`src/rtl/draw_rect.sv`:
```
`default_nettype none
// +--------------------------------------------------------------------------+
// | Module   : draw_rect                                                     |
// | Purpose  : Overlays a solid rectangle on a video pixel stream. The       |
// |            top-left corner (xpos, ypos) is sampled once per frame at     |
// |            the rising edge of vblnk_in, so moves never tear a frame.     |
// |            Fixed two-cycle latency on every output.                      |
// | Ports    : pclk, rst                    clock / sync active-high reset   |
// |            hcount_in, vcount_in [10:0]  pixel position from timing       |
// |            hsync_in, vsync_in           sync strobes                     |
// |            hblnk_in, vblnk_in           blanking strobes                 |
// |            rgb_in [11:0]                background pixel (4:4:4)         |
// |            xpos, ypos [11:0]            requested top-left corner        |
// |            *_out                        the above, delayed 2 cycles      |
// |            rgb_out [11:0]               composed pixel                   |
// | Options  : define DRAW_RECT_BORDER_EN to paint the rectangle's outer     |
// |            one-pixel edge in BORDER_COLOR.                               |
// | Revision : 1.0 - initial release                                         |
// +--------------------------------------------------------------------------+
module draw_rect #(
    parameter int          RECT_WIDTH   = 48,
    parameter int          RECT_HEIGHT  = 64,
    parameter logic [11:0] RECT_COLOR   = 12'hF00,
    parameter logic [11:0] BORDER_COLOR = 12'hFFF
) (
    input  logic        pclk,
    input  logic        rst,
    input  logic [10:0] hcount_in,
    input  logic [10:0] vcount_in,
    input  logic        hsync_in,
    input  logic        vsync_in,
    input  logic        hblnk_in,
    input  logic        vblnk_in,
    input  logic [11:0] rgb_in,
    input  logic [11:0] xpos,
    input  logic [11:0] ypos,
    output logic [10:0] hcount_out,
    output logic [10:0] vcount_out,
    output logic        hsync_out,
    output logic        vsync_out,
    output logic        hblnk_out,
    output logic        vblnk_out,
    output logic [11:0] rgb_out
);

    localparam logic [12:0] c_RECT_W = 13'(RECT_WIDTH);
    localparam logic [12:0] c_RECT_H = 13'(RECT_HEIGHT);

    // ------------------------------------------------------------------
    // Frame-start detect and per-frame corner shadow registers
    // ------------------------------------------------------------------
    logic        r_vblnk_prev;
    logic [11:0] r_x_lat;
    logic [11:0] r_y_lat;
    logic        w_frame_start;

    assign w_frame_start = vblnk_in & ~r_vblnk_prev;

    always_ff @(posedge pclk) begin
        if (rst) begin
            r_vblnk_prev <= 1'b0;
            r_x_lat      <= 12'd0;
            r_y_lat      <= 12'd0;
        end else begin
            r_vblnk_prev <= vblnk_in;
            if (w_frame_start) begin
                r_x_lat <= xpos;
                r_y_lat <= ypos;
            end
        end
    end

    // ------------------------------------------------------------------
    // Hit test. Everything is widened to 13 bits so that a corner near
    // the far edge plus the rectangle size can never wrap back to 0.
    // The compare uses the shadow registers as they stand this cycle,
    // so a pixel coinciding with frame_start still sees the old corner.
    // ------------------------------------------------------------------
    logic [12:0] w_h;
    logic [12:0] w_v;
    logic [12:0] w_x;
    logic [12:0] w_y;
    logic [12:0] w_x_end;
    logic [12:0] w_y_end;
    logic        w_h_hit;
    logic        w_v_hit;

    assign w_h     = {2'b00, hcount_in};
    assign w_v     = {2'b00, vcount_in};
    assign w_x     = {1'b0, r_x_lat};
    assign w_y     = {1'b0, r_y_lat};
    assign w_x_end = w_x + c_RECT_W;
    assign w_y_end = w_y + c_RECT_H;
    assign w_h_hit = (w_h >= w_x) && (w_h < w_x_end);
    assign w_v_hit = (w_v >= w_y) && (w_v < w_y_end);

`ifdef DRAW_RECT_BORDER_EN
    // Outer edge: first/last column or first/last line of the rectangle.
    // Only meaningful when qualified by the hit flags in stage 2.
    logic w_edge;
    logic r_s1_edge;

    assign w_edge = (w_h == w_x) || (w_h == w_x_end - 13'd1) ||
                    (w_v == w_y) || (w_v == w_y_end - 13'd1);
`else
    // Border colour has no consumer in this build.
    logic w_unused_border;
    assign w_unused_border = ^BORDER_COLOR;
`endif

    // ------------------------------------------------------------------
    // Stage 1: register timing, background pixel and hit flags
    // ------------------------------------------------------------------
    logic [10:0] r_s1_hcount;
    logic [10:0] r_s1_vcount;
    logic        r_s1_hsync;
    logic        r_s1_vsync;
    logic        r_s1_hblnk;
    logic        r_s1_vblnk;
    logic [11:0] r_s1_rgb;
    logic        r_s1_h_hit;
    logic        r_s1_v_hit;

    always_ff @(posedge pclk) begin
        if (rst) begin
            r_s1_hcount <= 11'd0;
            r_s1_vcount <= 11'd0;
            r_s1_hsync  <= 1'b0;
            r_s1_vsync  <= 1'b0;
            r_s1_hblnk  <= 1'b0;
            r_s1_vblnk  <= 1'b0;
            r_s1_rgb    <= 12'd0;
            r_s1_h_hit  <= 1'b0;
            r_s1_v_hit  <= 1'b0;
`ifdef DRAW_RECT_BORDER_EN
            r_s1_edge   <= 1'b0;
`endif
        end else begin
            r_s1_hcount <= hcount_in;
            r_s1_vcount <= vcount_in;
            r_s1_hsync  <= hsync_in;
            r_s1_vsync  <= vsync_in;
            r_s1_hblnk  <= hblnk_in;
            r_s1_vblnk  <= vblnk_in;
            r_s1_rgb    <= rgb_in;
            r_s1_h_hit  <= w_h_hit;
            r_s1_v_hit  <= w_v_hit;
`ifdef DRAW_RECT_BORDER_EN
            r_s1_edge   <= w_edge;
`endif
        end
    end

    // ------------------------------------------------------------------
    // Stage 2: pixel select. Blanking wins, which also clips any part of
    // the rectangle lying outside the active area.
    // ------------------------------------------------------------------
    logic [11:0] w_rgb_sel;

    always_comb begin
        w_rgb_sel = r_s1_rgb;
        if (r_s1_hblnk || r_s1_vblnk) begin
            w_rgb_sel = 12'h000;
        end else if (r_s1_h_hit && r_s1_v_hit) begin
`ifdef DRAW_RECT_BORDER_EN
            w_rgb_sel = r_s1_edge ? BORDER_COLOR : RECT_COLOR;
`else
            w_rgb_sel = RECT_COLOR;
`endif
        end
    end

    always_ff @(posedge pclk) begin
        if (rst) begin
            hcount_out <= 11'd0;
            vcount_out <= 11'd0;
            hsync_out  <= 1'b0;
            vsync_out  <= 1'b0;
            hblnk_out  <= 1'b0;
            vblnk_out  <= 1'b0;
            rgb_out    <= 12'd0;
        end else begin
            hcount_out <= r_s1_hcount;
            vcount_out <= r_s1_vcount;
            hsync_out  <= r_s1_hsync;
            vsync_out  <= r_s1_vsync;
            hblnk_out  <= r_s1_hblnk;
            vblnk_out  <= r_s1_vblnk;
            rgb_out    <= w_rgb_sel;
        end
    end

endmodule
`default_nettype wire

```
`config.mk`:
```
export PLATFORM = asap7
export DESIGN_NAME = draw_rect
export DESIGN_NICKNAME = d
export VERILOG_FILES = /design/src/rtl/draw_rect.sv
export SDC_FILE = /design/constraint.sdc
export NUM_CORES = 1
export LEC_CHECK = 0
export BUFFER_PORTS_ARGS = -buffer_cell BUFx3_ASAP7_75t_R
export CAP_MARGIN = 25
export CORE_ASPECT_RATIO = 0.5
export CORE_MARGIN = 1
export CORE_UTILIZATION = 43
export CORNER = BC
export CTS_CLUSTER_DIAMETER = 20
export CTS_CLUSTER_SIZE = 30
export DETAILED_ROUTE_END_ITERATION = 8
export GPL_TIMING_DRIVEN = 0
export PLACE_DENSITY = 0.73
export SLEW_MARGIN = 20
export SYNTH_ARGS = -nofsm -noshare
export SYNTH_HDL_FRONTEND = slang
export SYNTH_SLANG_ARGS = --single-unit
```
`constraint.sdc`:
```
# times in ps, capacitances in fF
create_clock -name pclk -period 220 [get_ports pclk]
set_input_delay 66 -clock pclk [delete_from_list [all_inputs] [get_ports pclk]]
set_output_delay 66 -clock pclk [all_outputs]
set_load 10 [all_outputs]
```
`asap7_excerpts/config.mk`:
```
# Excerpt of asap7/config.mk
# The design's config.mk overrides what is set with ?=.
export DONT_USE_CELLS          = *x1p*_ASAP7* *xp*_ASAP7*
export DONT_USE_CELLS          += SDF* ICG*
export MIN_ROUTING_LAYER       ?= M2
export MIN_CLK_ROUTING_LAYER   ?= M4
export MAX_ROUTING_LAYER       ?= M7
```
`asap7_excerpts/tech.lef`:
```
# Excerpt of asap7/lef/asap7_tech_1x_201209.lef
LAYER M1
  TYPE ROUTING ;
  DIRECTION VERTICAL ;
  PITCH 0.036 ;
  WIDTH 0.018 ;
END M1
LAYER M2
  TYPE ROUTING ;
  DIRECTION HORIZONTAL ;
  WIDTH 0.018 ;
  PITCH 0.045 0.036 ;
END M2
LAYER M3
  TYPE ROUTING ;
  DIRECTION VERTICAL ;
  PITCH 0.036 ;
  WIDTH 0.018 ;
END M3
LAYER M4
  TYPE ROUTING ;
  DIRECTION HORIZONTAL ;
  PITCH 0.048 ;
  WIDTH 0.024 ;
END M4
LAYER M5
  TYPE ROUTING ;
  DIRECTION VERTICAL ;
  PITCH 0.048 ;
  WIDTH 0.024 ;
END M5
LAYER M6
  TYPE ROUTING ;
  DIRECTION HORIZONTAL ;
  PITCH 0.064 ;
  WIDTH 0.032 ;
END M6
LAYER M7
  TYPE ROUTING ;
  DIRECTION VERTICAL ;
  PITCH 0.064 ;
  WIDTH 0.032 ;
  TYPE ROUTING ;
  DIRECTION VERTICAL ;
END M7
# Excerpt of asap7/lef/asap7sc7p5t_28_R_1x_220121a.lef
SITE asap7sc7p5t
  CLASS CORE ;
  SIZE 0.054 BY 0.270 ;
END asap7sc7p5t
```
`asap7_excerpts/setRC.tcl`:
```
# Excerpt of asap7/setRC.tcl
# kohm/um and fF/um, for estimates until the routed wires are extracted.
set_layer_rc -layer M2 -resistance 4.62311E-02 -capacitance 1.84542E-01
set_layer_rc -layer M3 -resistance 3.63251E-02 -capacitance 1.53955E-01
set_layer_rc -layer M4 -resistance 2.03083E-02 -capacitance 1.89434E-01
set_layer_rc -layer M5 -resistance 1.93005E-02 -capacitance 1.71593E-01
set_layer_rc -layer M6 -resistance 1.18619E-02 -capacitance 1.76146E-01
set_layer_rc -layer M7 -resistance 1.25311E-02 -capacitance 1.47030E-01
set_wire_rc -signal -resistance 3.23151E-02 -capacitance 1.73323E-01
set_wire_rc -clock -resistance 5.13971E-02 -capacitance 1.44549E-01
```
`asap7_excerpts/cells.lib`:
```
/* An excerpt, not the whole library; the values are those that the flow read. Cells: for some kinds
   of gate, the type with the most instances after synthesis (run 1). It also covers part of the
   worst setup path after synthesis (run 1). Delay tables are given for some arcs of that path, cut
   to the rows and columns near its slews and loads. Of an arc's conditions, only those that set its
   delay on the path are kept. All files have the units and conditions of the first. Other cells,
   attributes and tables are omitted. */
/* asap7/lib/NLDM/asap7sc7p5t_AO_RVT_FF_nldm_211120.lib.gz */
library (asap7sc7p5t_AO_RVT_FF_nldm_211120) {
  delay_model : table_lookup;
  capacitive_load_unit (1,ff);
  leakage_power_unit : "1pW";
  time_unit : "1ps";
  voltage_unit : "1V";
  nom_temperature : 0;
  nom_voltage : 0.77;
  operating_conditions (PVT_0P77V_0C) {
    process : 1;
    temperature : 0;
    voltage : 0.77;
  }
  lu_table_template (delay_template_7x7_x1) {
    variable_1 : input_net_transition;
    variable_2 : total_output_net_capacitance;
  }
  cell (AOI221x1_ASAP7_75t_R) {
    area : 0.20412;
    pin (Y) {
      direction : output;
      function : "(!A1 * !B1 * !C) + (!A1 * !B2 * !C) + (!A2 * !B1 * !C) + (!A2 * !B2 * !C)";
      timing () {
        related_pin : "C";
        timing_sense : negative_unate;
        timing_type : combinational;
        when : "(A1 * !A2 * B1 * !B2)";
        cell_rise (delay_template_7x7_x1) {
          index_1 ("5, 10");
          index_2 ("0.72, 1.44, 2.88");
          values ( \
            "9.08972, 11.8567, 17.3633", \
            "10.4051, 13.2235, 18.7567" \
          );
        }
      }
    }
    pin (A1) {
      direction : input;
      capacitance : 0.975663;
    }
    pin (A2) {
      direction : input;
      capacitance : 0.929709;
    }
    pin (B1) {
      direction : input;
      capacitance : 0.978058;
    }
    pin (B2) {
      direction : input;
      capacitance : 0.937198;
    }
    pin (C) {
      direction : input;
      capacitance : 0.953341;
    }
  }
}
/* asap7/lib/NLDM/asap7sc7p5t_INVBUF_RVT_FF_nldm_220122.lib.gz */
library (asap7sc7p5t_INVBUF_RVT_FF_nldm_211120) {
  lu_table_template (delay_template_7x7_x1) {
    variable_1 : input_net_transition;
    variable_2 : total_output_net_capacitance;
  }
  cell (BUFx2_ASAP7_75t_R) {
    area : 0.0729;
    pin (Y) {
      direction : output;
      function : "A";
      timing () {
        related_pin : "A";
        timing_sense : positive_unate;
        timing_type : combinational;
        cell_fall (delay_template_7x7_x1) {
          index_1 ("5, 10");
          index_2 ("1.44, 2.88, 5.76");
          values ( \
            "13.3951, 15.6055, 19.421", \
            "15.033, 17.2451, 21.0313" \
          );
        }
      }
    }
    pin (A) {
      direction : input;
      capacitance : 0.577042;
    }
  }
  cell (INVx1_ASAP7_75t_R) {
    area : 0.04374;
    leakage_power () {
      value : 32.6162;
    }
    pin (Y) {
      direction : output;
      function : "!A";
    }
    pin (A) {
      direction : input;
      capacitance : 0.683716;
    }
  }
}
/* asap7/lib/NLDM/asap7sc7p5t_OA_RVT_FF_nldm_211120.lib.gz */
library (asap7sc7p5t_OA_RVT_FF_nldm_211120) {
  lu_table_template (delay_template_7x7_x1) {
    variable_1 : input_net_transition;
    variable_2 : total_output_net_capacitance;
  }
  cell (OA211x2_ASAP7_75t_R) {
    area : 0.11664;
    pin (Y) {
      direction : output;
      function : "(A1 * B * C) + (A2 * B * C)";
      timing () {
        related_pin : "A2";
        timing_sense : positive_unate;
        timing_type : combinational;
        cell_fall (delay_template_7x7_x1) {
          index_1 ("5, 10, 20");
          index_2 ("1.44, 2.88");
          values ( \
            "22.2619, 25.0591", \
            "23.5575, 26.3436", \
            "26.6167, 29.4031" \
          );
        }
      }
    }
    pin (A1) {
      direction : input;
      capacitance : 0.541166;
    }
    pin (A2) {
      direction : input;
      capacitance : 0.570419;
    }
    pin (B) {
      direction : input;
      capacitance : 0.437017;
    }
    pin (C) {
      direction : input;
      capacitance : 0.447261;
    }
  }
  cell (OA22x2_ASAP7_75t_R) {
    area : 0.1458;
    pin (Y) {
      direction : output;
      function : "(A1 * B1) + (A1 * B2) + (A2 * B1) + (A2 * B2)";
      timing () {
        related_pin : "B2";
        timing_sense : positive_unate;
        timing_type : combinational;
        when : "(A1 * A2 * !B1)";
        cell_fall (delay_template_7x7_x1) {
          index_1 ("5, 10");
          index_2 ("1.44, 2.88");
          values ( \
            "18.8351, 21.3422", \
            "20.2294, 22.743" \
          );
        }
      }
    }
    pin (A1) {
      direction : input;
      capacitance : 0.610814;
    }
    pin (A2) {
      direction : input;
      capacitance : 0.649591;
    }
    pin (B1) {
      direction : input;
      capacitance : 0.563203;
    }
    pin (B2) {
      direction : input;
      capacitance : 0.618206;
    }
  }
}
/* asap7/lib/NLDM/asap7sc7p5t_SIMPLE_RVT_FF_nldm_211120.lib.gz */
library (asap7sc7p5t_SIMPLE_RVT_FF_nldm_250407) {
  lu_table_template (delay_template_7x7) {
    variable_1 : input_net_transition;
    variable_2 : total_output_net_capacitance;
  }
  cell (AND2x2_ASAP7_75t_R) {
    area : 0.08748;
    cell_leakage_power : 91.3895;
    leakage_power () {
      value : 91.3895;
    }
    pin (Y) {
      direction : output;
      function : "(A * B)";
      timing () {
        related_pin : "B";
        timing_sense : positive_unate;
        timing_type : combinational;
        cell_fall (delay_template_7x7) {
          index_1 ("5, 10, 20");
          index_2 ("1.44, 2.88");
          values ( \
            "13.9294, 16.1726", \
            "15.5715, 17.8149", \
            "18.7696, 20.9977" \
          );
        }
      }
    }
    pin (A) {
      direction : input;
      capacitance : 0.565527;
    }
    pin (B) {
      direction : input;
      capacitance : 0.577011;
    }
  }
  cell (NOR2x1_ASAP7_75t_R) {
    area : 0.08748;
    cell_leakage_power : 45.8729;
    leakage_power () {
      value : 45.8729;
    }
    pin (Y) {
      direction : output;
      function : "(!A * !B)";
    }
    pin (A) {
      direction : input;
      capacitance : 1.08944;
    }
    pin (B) {
      direction : input;
      capacitance : 1.10419;
    }
  }
  cell (OR4x1_ASAP7_75t_R) {
    area : 0.10206;
    pin (Y) {
      direction : output;
      function : "(A) + (B) + (C) + (D)";
      timing () {
        related_pin : "A";
        timing_sense : positive_unate;
        timing_type : combinational;
        cell_fall (delay_template_7x7) {
          index_1 ("5, 10, 20");
          index_2 ("0.72, 1.44");
          values ( \
            "21.6998, 24.5747", \
            "22.7491, 25.6279", \
            "25.4538, 28.3186" \
          );
        }
      }
    }
    pin (A) {
      direction : input;
      capacitance : 0.65693;
    }
    pin (B) {
      direction : input;
      capacitance : 0.613645;
    }
    pin (C) {
      direction : input;
      capacitance : 0.612334;
    }
    pin (D) {
      direction : input;
      capacitance : 0.630443;
    }
  }
}
/* asap7/lib/NLDM/asap7sc7p5t_SEQ_RVT_FF_nldm_220123.lib */
library (asap7sc7p5t_SEQ_RVT_FF_nldm_220123) {
  cell (DFFHQNx1_ASAP7_75t_R) {
    area : 0.2916;
    leakage_power () {
      value : 150.698;
    }
    pin (QN) {
      direction : output;
      function : "IQN";
    }
    pin (CLK) {
      direction : input;
      capacitance : 0.52201;
    }
    pin (D) {
      direction : input;
      capacitance : 0.62135;
    }
    ff (IQN,IQNN) {
      clocked_on : "CLK";
      next_state : "!D";
    }
  }
}
```
# The excerpt's cells in the synthesized netlist (run 1)
# synth_cell_usage
cell_type	n	total_area_um2
DFFHQNx1	102	29.743
AND2x2	52	4.549
INVx1	51	2.231
NOR2x1	38	3.324
OA211x2	35	4.082
BUFx2	22	1.604
OR4x1	3	0.306
OA22x2	2	0.292
AOI221x1	1	0.204
types not in the excerpt (28)	131	14.901
all cells	437	61.236

# Cell delays on the worst setup path before layout (run 1)
# OpenSTA, ideal clock, no wires.
# synth_launch
path_type	input -> register
port_arrival_ps	66.0
# synth_arcs
cell_type	pins	edge_in_out	in_slew_ps	fanout	load_cap_fF	arc_delay_ps	out_arrival_ps
BUFx2	A->Y	fall->fall	0.0	7	5.53	17.5	83.5
AND2x2	B->Y	fall->fall	16.7	1	0.57	16.4	99.9
OA211x2	A2->Y	fall->fall	5.4	1	0.61	20.8	120.6
OR4x1	B->Y	fall->fall	9.2	2	1.27	26.7	147.3
OR4x1	A->Y	fall->fall	12.8	1	0.61	23.1	170.4
OA22x2	B2->Y	fall->fall	9.3	1	0.95	19.2	189.6
AOI221x1	C->Y	fall->rise	7.5	1	0.62	9.4	199.0
# synth_capture
arrival_time_ps	199.0
required_ps	205.6
setup_slack_ps	6.6

==> results of run 1 <==
registers in the layout (all words and copies together), names as in the netlist, 11 cells and up:
| signal | flops |
|---|---|
| r_s1_vcount | 11 |
| r_s1_rgb | 12 |
| r_y_lat | 12 |
| rgb_out | 12 |
| r_s1_hcount | 11 |
| vcount_out | 11 |
| r_x_lat | 12 |
| hcount_out | 11 |
power groups by stage:
stage | registers (mW) | logic (mW) | clock network, mW
2_1_floorplan | 0.776 | 0.232 | 0
3_3_place_gp | 0.778 | 0.297 | 0
3_5_place_dp | 0.778 | 0.299 | 0
4_1_cts | 0.752 | 0.300 | 0.502
5_1_grt | 0.754 | 0.310 | 0.520
6_report | 0.752 | 0.298 | 0.497
cells in the mapped netlist:
cell type,instances
OR5x1,1
AND3x1,6
AO32x1,4
NAND3x1,1
AND2x2,52
AOI221x1,1
AOI22x1,1
XOR2x2,13
OR4x1,3
AOI211x1,1
AO211x2,1
BUFx2,22
AO221x1,3
AO22x1,1
AOI21x1,5
AO31x2,1
NOR2x1,38
XNOR2x2,6
INVx2,1
AO21x1,14
OR2x2,6
BUFx6f,3
OA222x2,2
OA211x2,35
OR2x4,1
INVx1,51
AO222x2,1
BUFx3,4
DFFHQNx1,102
MAJx2,7
AND5x1,1
OA22x2,2
OR3x1,3
OAI21x1,5
AND4x1,3
OA21x2,5
NAND2x1,31
placed cells by master (no fill, tap or decap), types with 4 or more instances in the layout:
cell type	netlist	final
OR2x2	6	6
AOI21x1	5	5
AND2x2	52	52
MAJx2	7	7
NAND2x1	31	31
DFFHQNx1	102	102
AO21x1	14	14
BUFx4	0	9
BUFx3	4	98
XNOR2x2	6	6
OA211x2	35	35
XOR2x2	13	13
NOR2x1	38	38
OA21x2	5	5
AND3x1	6	6
INVx1	51	51
BUFx2	22	23
AO32x1	4	4
OAI21x1	5	5
stage by stage:
| step | util, % | hold WS (ps) | worst slack [ps] | std cells |
|---|---|---|---|---|
| 3_3_place_gp | 52.2 | 32.6 | -10.8 | 591 |
| 2_1_floorplan | - | 32.4 | 6.63 | 437 |
| 5_1_grt | 54.0 | 21.7 | 11.6 | 607 |
| 4_1_cts | 54.0 | 23.6 | 18.2 | 607 |
| 6_report | 54.0 | 25.0 | 16.9 | 607 |
| 3_5_place_dp | 52.2 | 33.0 | -11.4 | 591 |
layer usage:
layer / vias to the layer above / global-route usage, % / wire length, um
M5: 0 / 2.93 / 63
M7: - / 0 / 0
M2: 1915 / 14.9 / 433
M3: 188 / 11.5 / 447
M1: 1627 / - / -
M4: 67 / 2.56 / 82
M6: 0 / 0 / 0
logic make-up (layout without fill, tap and decap cells):
logic type      count (synthesis)  after routing  share of synthesized area (%)
fa+ha+maj                       7              7                           1.50
buf+inv                        81            191                           7.64
flops                         102            102                           48.6
simple gates                  146            146                           21.3
compound gates                 82             82                           16.0
xor+xnor                       19             19                           4.98
layout make-up:
cell class / count / area (um^2) / area share (%)
Timing Repair Buffer: 94 / 8.22 / 11.2
Clock inverter: 3 / 0.554 / 0.751
Tap cell: 60 / 1.75 / 2.37
Clock buffer: 13 / 1.98 / 2.69
Sequential cell: 102 / 29.7 / 40.3
Multi-Input combinational cell: 254 / 26.8 / 36.4
Inverter: 52 / 2.29 / 3.10
Buffer: 29 / 2.39 / 3.24
worst max-delay path, cell delays in order (launching register included):
cell	delay (ps)
DFFHQNx1	43
BUFx6f	20
OR4x1	31
AND3x1	16
OR4x1	29
OR4x1	24
OA22x2	19
AOI221x1	11
final timing paths:
check | cells after the start | startpoint | endpoint | slack (ps)
min | 2 | rgb_in[8] | r_s1_rgb[8] | 25
max reg2reg | 7 | r_y_lat[6] | r_s1_v_hit | 17
min reg2reg | 1 | r_s1_hcount[3] | hcount_out[3] | 31
max | 7 | r_y_lat[6] | r_s1_v_hit | 17
==> impl_metrics.json, run 1 <==
{
  "outcome": "finished clean",
  "grt_max_degree": 18,
  "cts_hold_buf": 0,
  "die_area_um2": 197,
  "power_switching_uw": 412,
  "fp-row-count": 30,
  "vias_per_cell": 6.26,
  "vias": 3797,
  "yosysTopAreaCellShare_pct": 48.6,
  "synth_area_leaders": "DFFHQNx1 (49%), AND2x2 (7.4%), OA211x2 (6.7%)",
  "finalCriticalPeriod_ps": 203,
  "drtIter0Drc": 78,
  "boundaryPins": 102,
  "synth_cell_types": 37,
  "drive_gt1_share_pct": 49.7,
  "ys_seq_area_share_pct": 48.6,
  "clock_latency_ps": 50,
  "placed_cell_area_um2": 71.2,
  "grt-ovfl-total": 0,
  "end_kind": "flip-flop",
  "initial_core_util_pct": 44.9,
  "place.gp.congestion": 0.534,
  "drcViolationCount": 0,
  "netlist_instances": 437,
  "die_h_um": 10.4,
  "setup_tns_ps": 0,
  "swShare_pct": 26.6,
  "drv_cap": 0,
  "worst_pin_slew_ps": 65.6,
  "slew_viol_final": 0,
  "synthesis.nets": 501,
  "ant_nets": 0,
  "cp-start-kind": "flip-flop",
  "area_growth_pct": 20.4,
  "n_fill_cell": 679,
  "power_frac_comb_pct": 19.3,
  "post-cts-setup-buffers": 0,
  "dieWidth_um": 18.9,
  "setup_viol": 0,
  "wl_mm": 1.03,
  "cts_buffer_depth": 2,
  "portBuffers": 94,
  "relSlewSlack_pct": 79.5,
  "p_total_mw": 1.55,
  "crit_type": "reg2reg",
  "synthesis.area_um2": 61.2,
  "cts.clk_slew.worst_paths_ps": 23,
  "synth.avg_cell_area_um2": 0.140,
  "ys_seq_elements": 102,
  "ctsResizeCount": 0,
  "grt_pass1_wl_mm": 1.63,
  "fp.coreArea_um2": 136,
  "fin_nets": 606,
  "worstPathRequired_ps": 260,
  "h-tree-depth": 3,
  "timing.hold.worst.class": "in2reg",
  "cts_sinks": 102,
  "avgRoutedWirePerCell_um": 1.69,
  "period_share_pct": 92.3,
  "fmax_mhz": 4920,
  "rsz0062_at_grt": "no",
  "p_int_mw": 1.13,
  "worstPathArrival_ps": 243,
  "numCtsBuffers": 9,
  "finClkSkew_ps": 4.35,
  "stdcell_area_um2": 73.7,
  "cts_tree": "built",
  "p_clk_share_pct": 32.1,
  "peakVddDrop_mv": 5.68,
  "grt_usage_pct": 6.49,
  "dp_hpwl_um": 814,
  "cts-root-buf": "BUFx4",
  "first_pass_iters": 4,
  "antennaDiodeCount": 0,
  "yosysTopAreaCell": "DFFHQNx1",
  "crit_fanout": 10,
  "finalHoldViolCount": 0,
  "seqPwrFrac_pct": 48.6,
  "first_global_vias": 3537,
  "yosysWarnings": 1,
  "p_leak_nw": 47.3,
  "power_density_mw_per_mm2": 21000
}
Note: power is estimated with default switching activity, not from simulation.
==> run 2, diff against run 1 <==
- SETUP_SLACK_MARGIN: unset -> 30.0
- clock period: 220 -> 205 ps (I/O delays scaled with it)
==> impl_metrics.json, run 2 (synthesis gave the netlist of run 1 again) <==
{
  "ant_nets": 0,
  "timing.hold.worst.class": "in2reg",
  "worstPathRequired_ps": 247,
  "dp_hpwl_um": 807,
  "area_growth_pct": 27.8,
  "first_global_vias": 3798,
  "r2r_start": "r_y_lat[8]",
  "fin_nets": 622,
  "fmax_mhz": 5180,
  "clock_latency_ps": 51,
  "wl_m2_um": 438,
  "cts_tree": "built",
  "finClkSkew_ps": 4.13,
  "end_kind": "flip-flop",
  "vias_per_cell": 6.23,
  "power_density_mw_per_mm2": 21600,
  "cts_hold_buf": 0,
  "antennaDiodeCount": 0,
  "drtIter0Drc": 86,
  "die_h_um": 10.4,
  "first_pass_iters": 4,
  "cpMostUsedCell": "OR4x1",
  "peakVddDrop_mv": 4.24,
  "cts-root-buf": "BUFx4",
  "numCtsBuffers": 9,
  "fp-row-count": 30,
  "vias": 3882,
  "die_area_um2": 197,
  "grt_usage_pct": 6.93,
  "reg2reg_depth": 7,
  "finalCriticalPeriod_ps": 193,
  "slew_viol_final": 0,
  "slowest_stage": "DFFHQNx1",
  "rsz0062_at_grt": "yes",
  "cts_buffer_depth": 2,
  "h-tree-depth": 3,
  "layout_common_cells": "DFFHQNx1 (100), BUFx3 (74), INVx1 (51), AND2x2 (50), BUFx6f (44)",
  "worstSetupStartpoint": "r_y_lat[8]",
  "drv_cap": 0,
  "m4_length_um": 73,
  "worstPathCellList": "BUFx6f -> OR3x1 -> OA211x2 -> OR4x1 -> OR4x1 -> OA22x2 -> AOI221x1",
  "grt_pass1_wl_mm": 1.76,
  "hold_start": "rgb_in[3]",
  "cts_sinks": 102,
  "period_share_pct": 94.1,
  "finalHoldViolCount": 0,
  "crit_type": "reg2reg",
  "drcViolationCount": 0,
  "boundaryPins": 102,
  "m3WireLength_um": 482,
  "grt-ovfl-total": 0,
  "postLayoutCoreUtil_pct": 57.4,
  "mostFrequentLayoutCell": "DFFHQNx1",
  "max_stage_delay_ps": 40,
  "p_leak_nw": 53.5,
  "fp.coreArea_um2": 136,
  "drive_gt1_share_pct": 51.9,
  "place.gp.congestion": 0.532,
  "avgRoutedWirePerCell_um": 1.72,
  "portBuffers": 94,
  "relSlewSlack_pct": 85.5,
  "dieWidth_um": 18.9,
  "placed_cell_area_um2": 72.0,
  "cts.clk_slew.worst_paths_ps": 25,
  "setup_viol": 0,
  "crit_fanout": 3,
  "cp-start-kind": "flip-flop",
  "initial_core_util_pct": 44.9,
  "stdcell_area_um2": 78.3,
  "wl_mm": 1.07,
  "grt_max_degree": 20,
  "whs_path_depth": 2,
  "worstPathArrival_ps": 235,
  "outcome": "finished clean",
  "worst_pin_slew_ps": 46.3
}
## run 2: cell count changes in the layout (fill, tap and decap cells not counted), sizes merged
cell  delta
INV      +2
BUF     +14
## run 2: routing by layer
layer,up-vias,share of wire [%],global-route usage [%]
M7,-,0,0
M6,0,0,0
M5,0,7.2,3.63
M4,83,6.8,2.34
M3,191,45,13.1
M2,1950,41,15.0
M1,1658,-,-
## run 2: final timing paths
check                endpoint  slack [ps]
hold reg to reg    rgb_out[8]          31
setup / recovery   r_s1_v_hit          12
setup reg to reg   r_s1_v_hit          12
hold / removal    r_s1_rgb[3]          18
## run 2: power breakdown
part	switching, mW	total, mW	leakage, nW	internal, mW
clock network	0.294	0.525	1.93	0.231
registers	0.0241	0.807	16.5	0.783
logic	0.160	0.356	35.1	0.195
total	0.479	1.69	53.5	1.21
## run 2: metrics by stage
step	instances	TNS [ps]	total power, mW	hold slack (ps)	setup slack (ps)
3_3_place_gp	591	-15.3	1.16	32.7	-10.7
3_5_place_dp	591	-16.6	1.16	33.0	-10.7
2_1_floorplan	437	0	1.09	32.3	2.91
6_report	623	0	1.69	18.4	12.0
5_1_grt	623	0	1.73	16.0	7.06
4_1_cts	621	0	1.70	17.5	11.4
## run 2: worst max-delay path: cells and delay by family (launching register included)
family,cells,cell delay [ps]
simple gates,3,72
flops,1,40
compound gates,3,56
buf+inv,1,15
## run 2: cell type report
| class | count | area [um^2] |
|---|---|---|
| sequential | 102 | 29.8 |
| clock inverter | 5 | 0.860 |
| clock buffer | 11 | 1.59 |
| inverter | 52 | 2.30 |
| fill | 667 | 58.2 |
| tap | 60 | 1.75 |
| timing repair buffer | 110 | 11.9 |
| multi-input combinational | 254 | 27.1 |
| buffer | 29 | 2.99 |
## run 2: timing repair
item,in CTS,in global routing
setup buffers,14,2
cloned,0,0
pin swaps,7,3
resized for setup,79,1
setup endpoints to repair,40,40
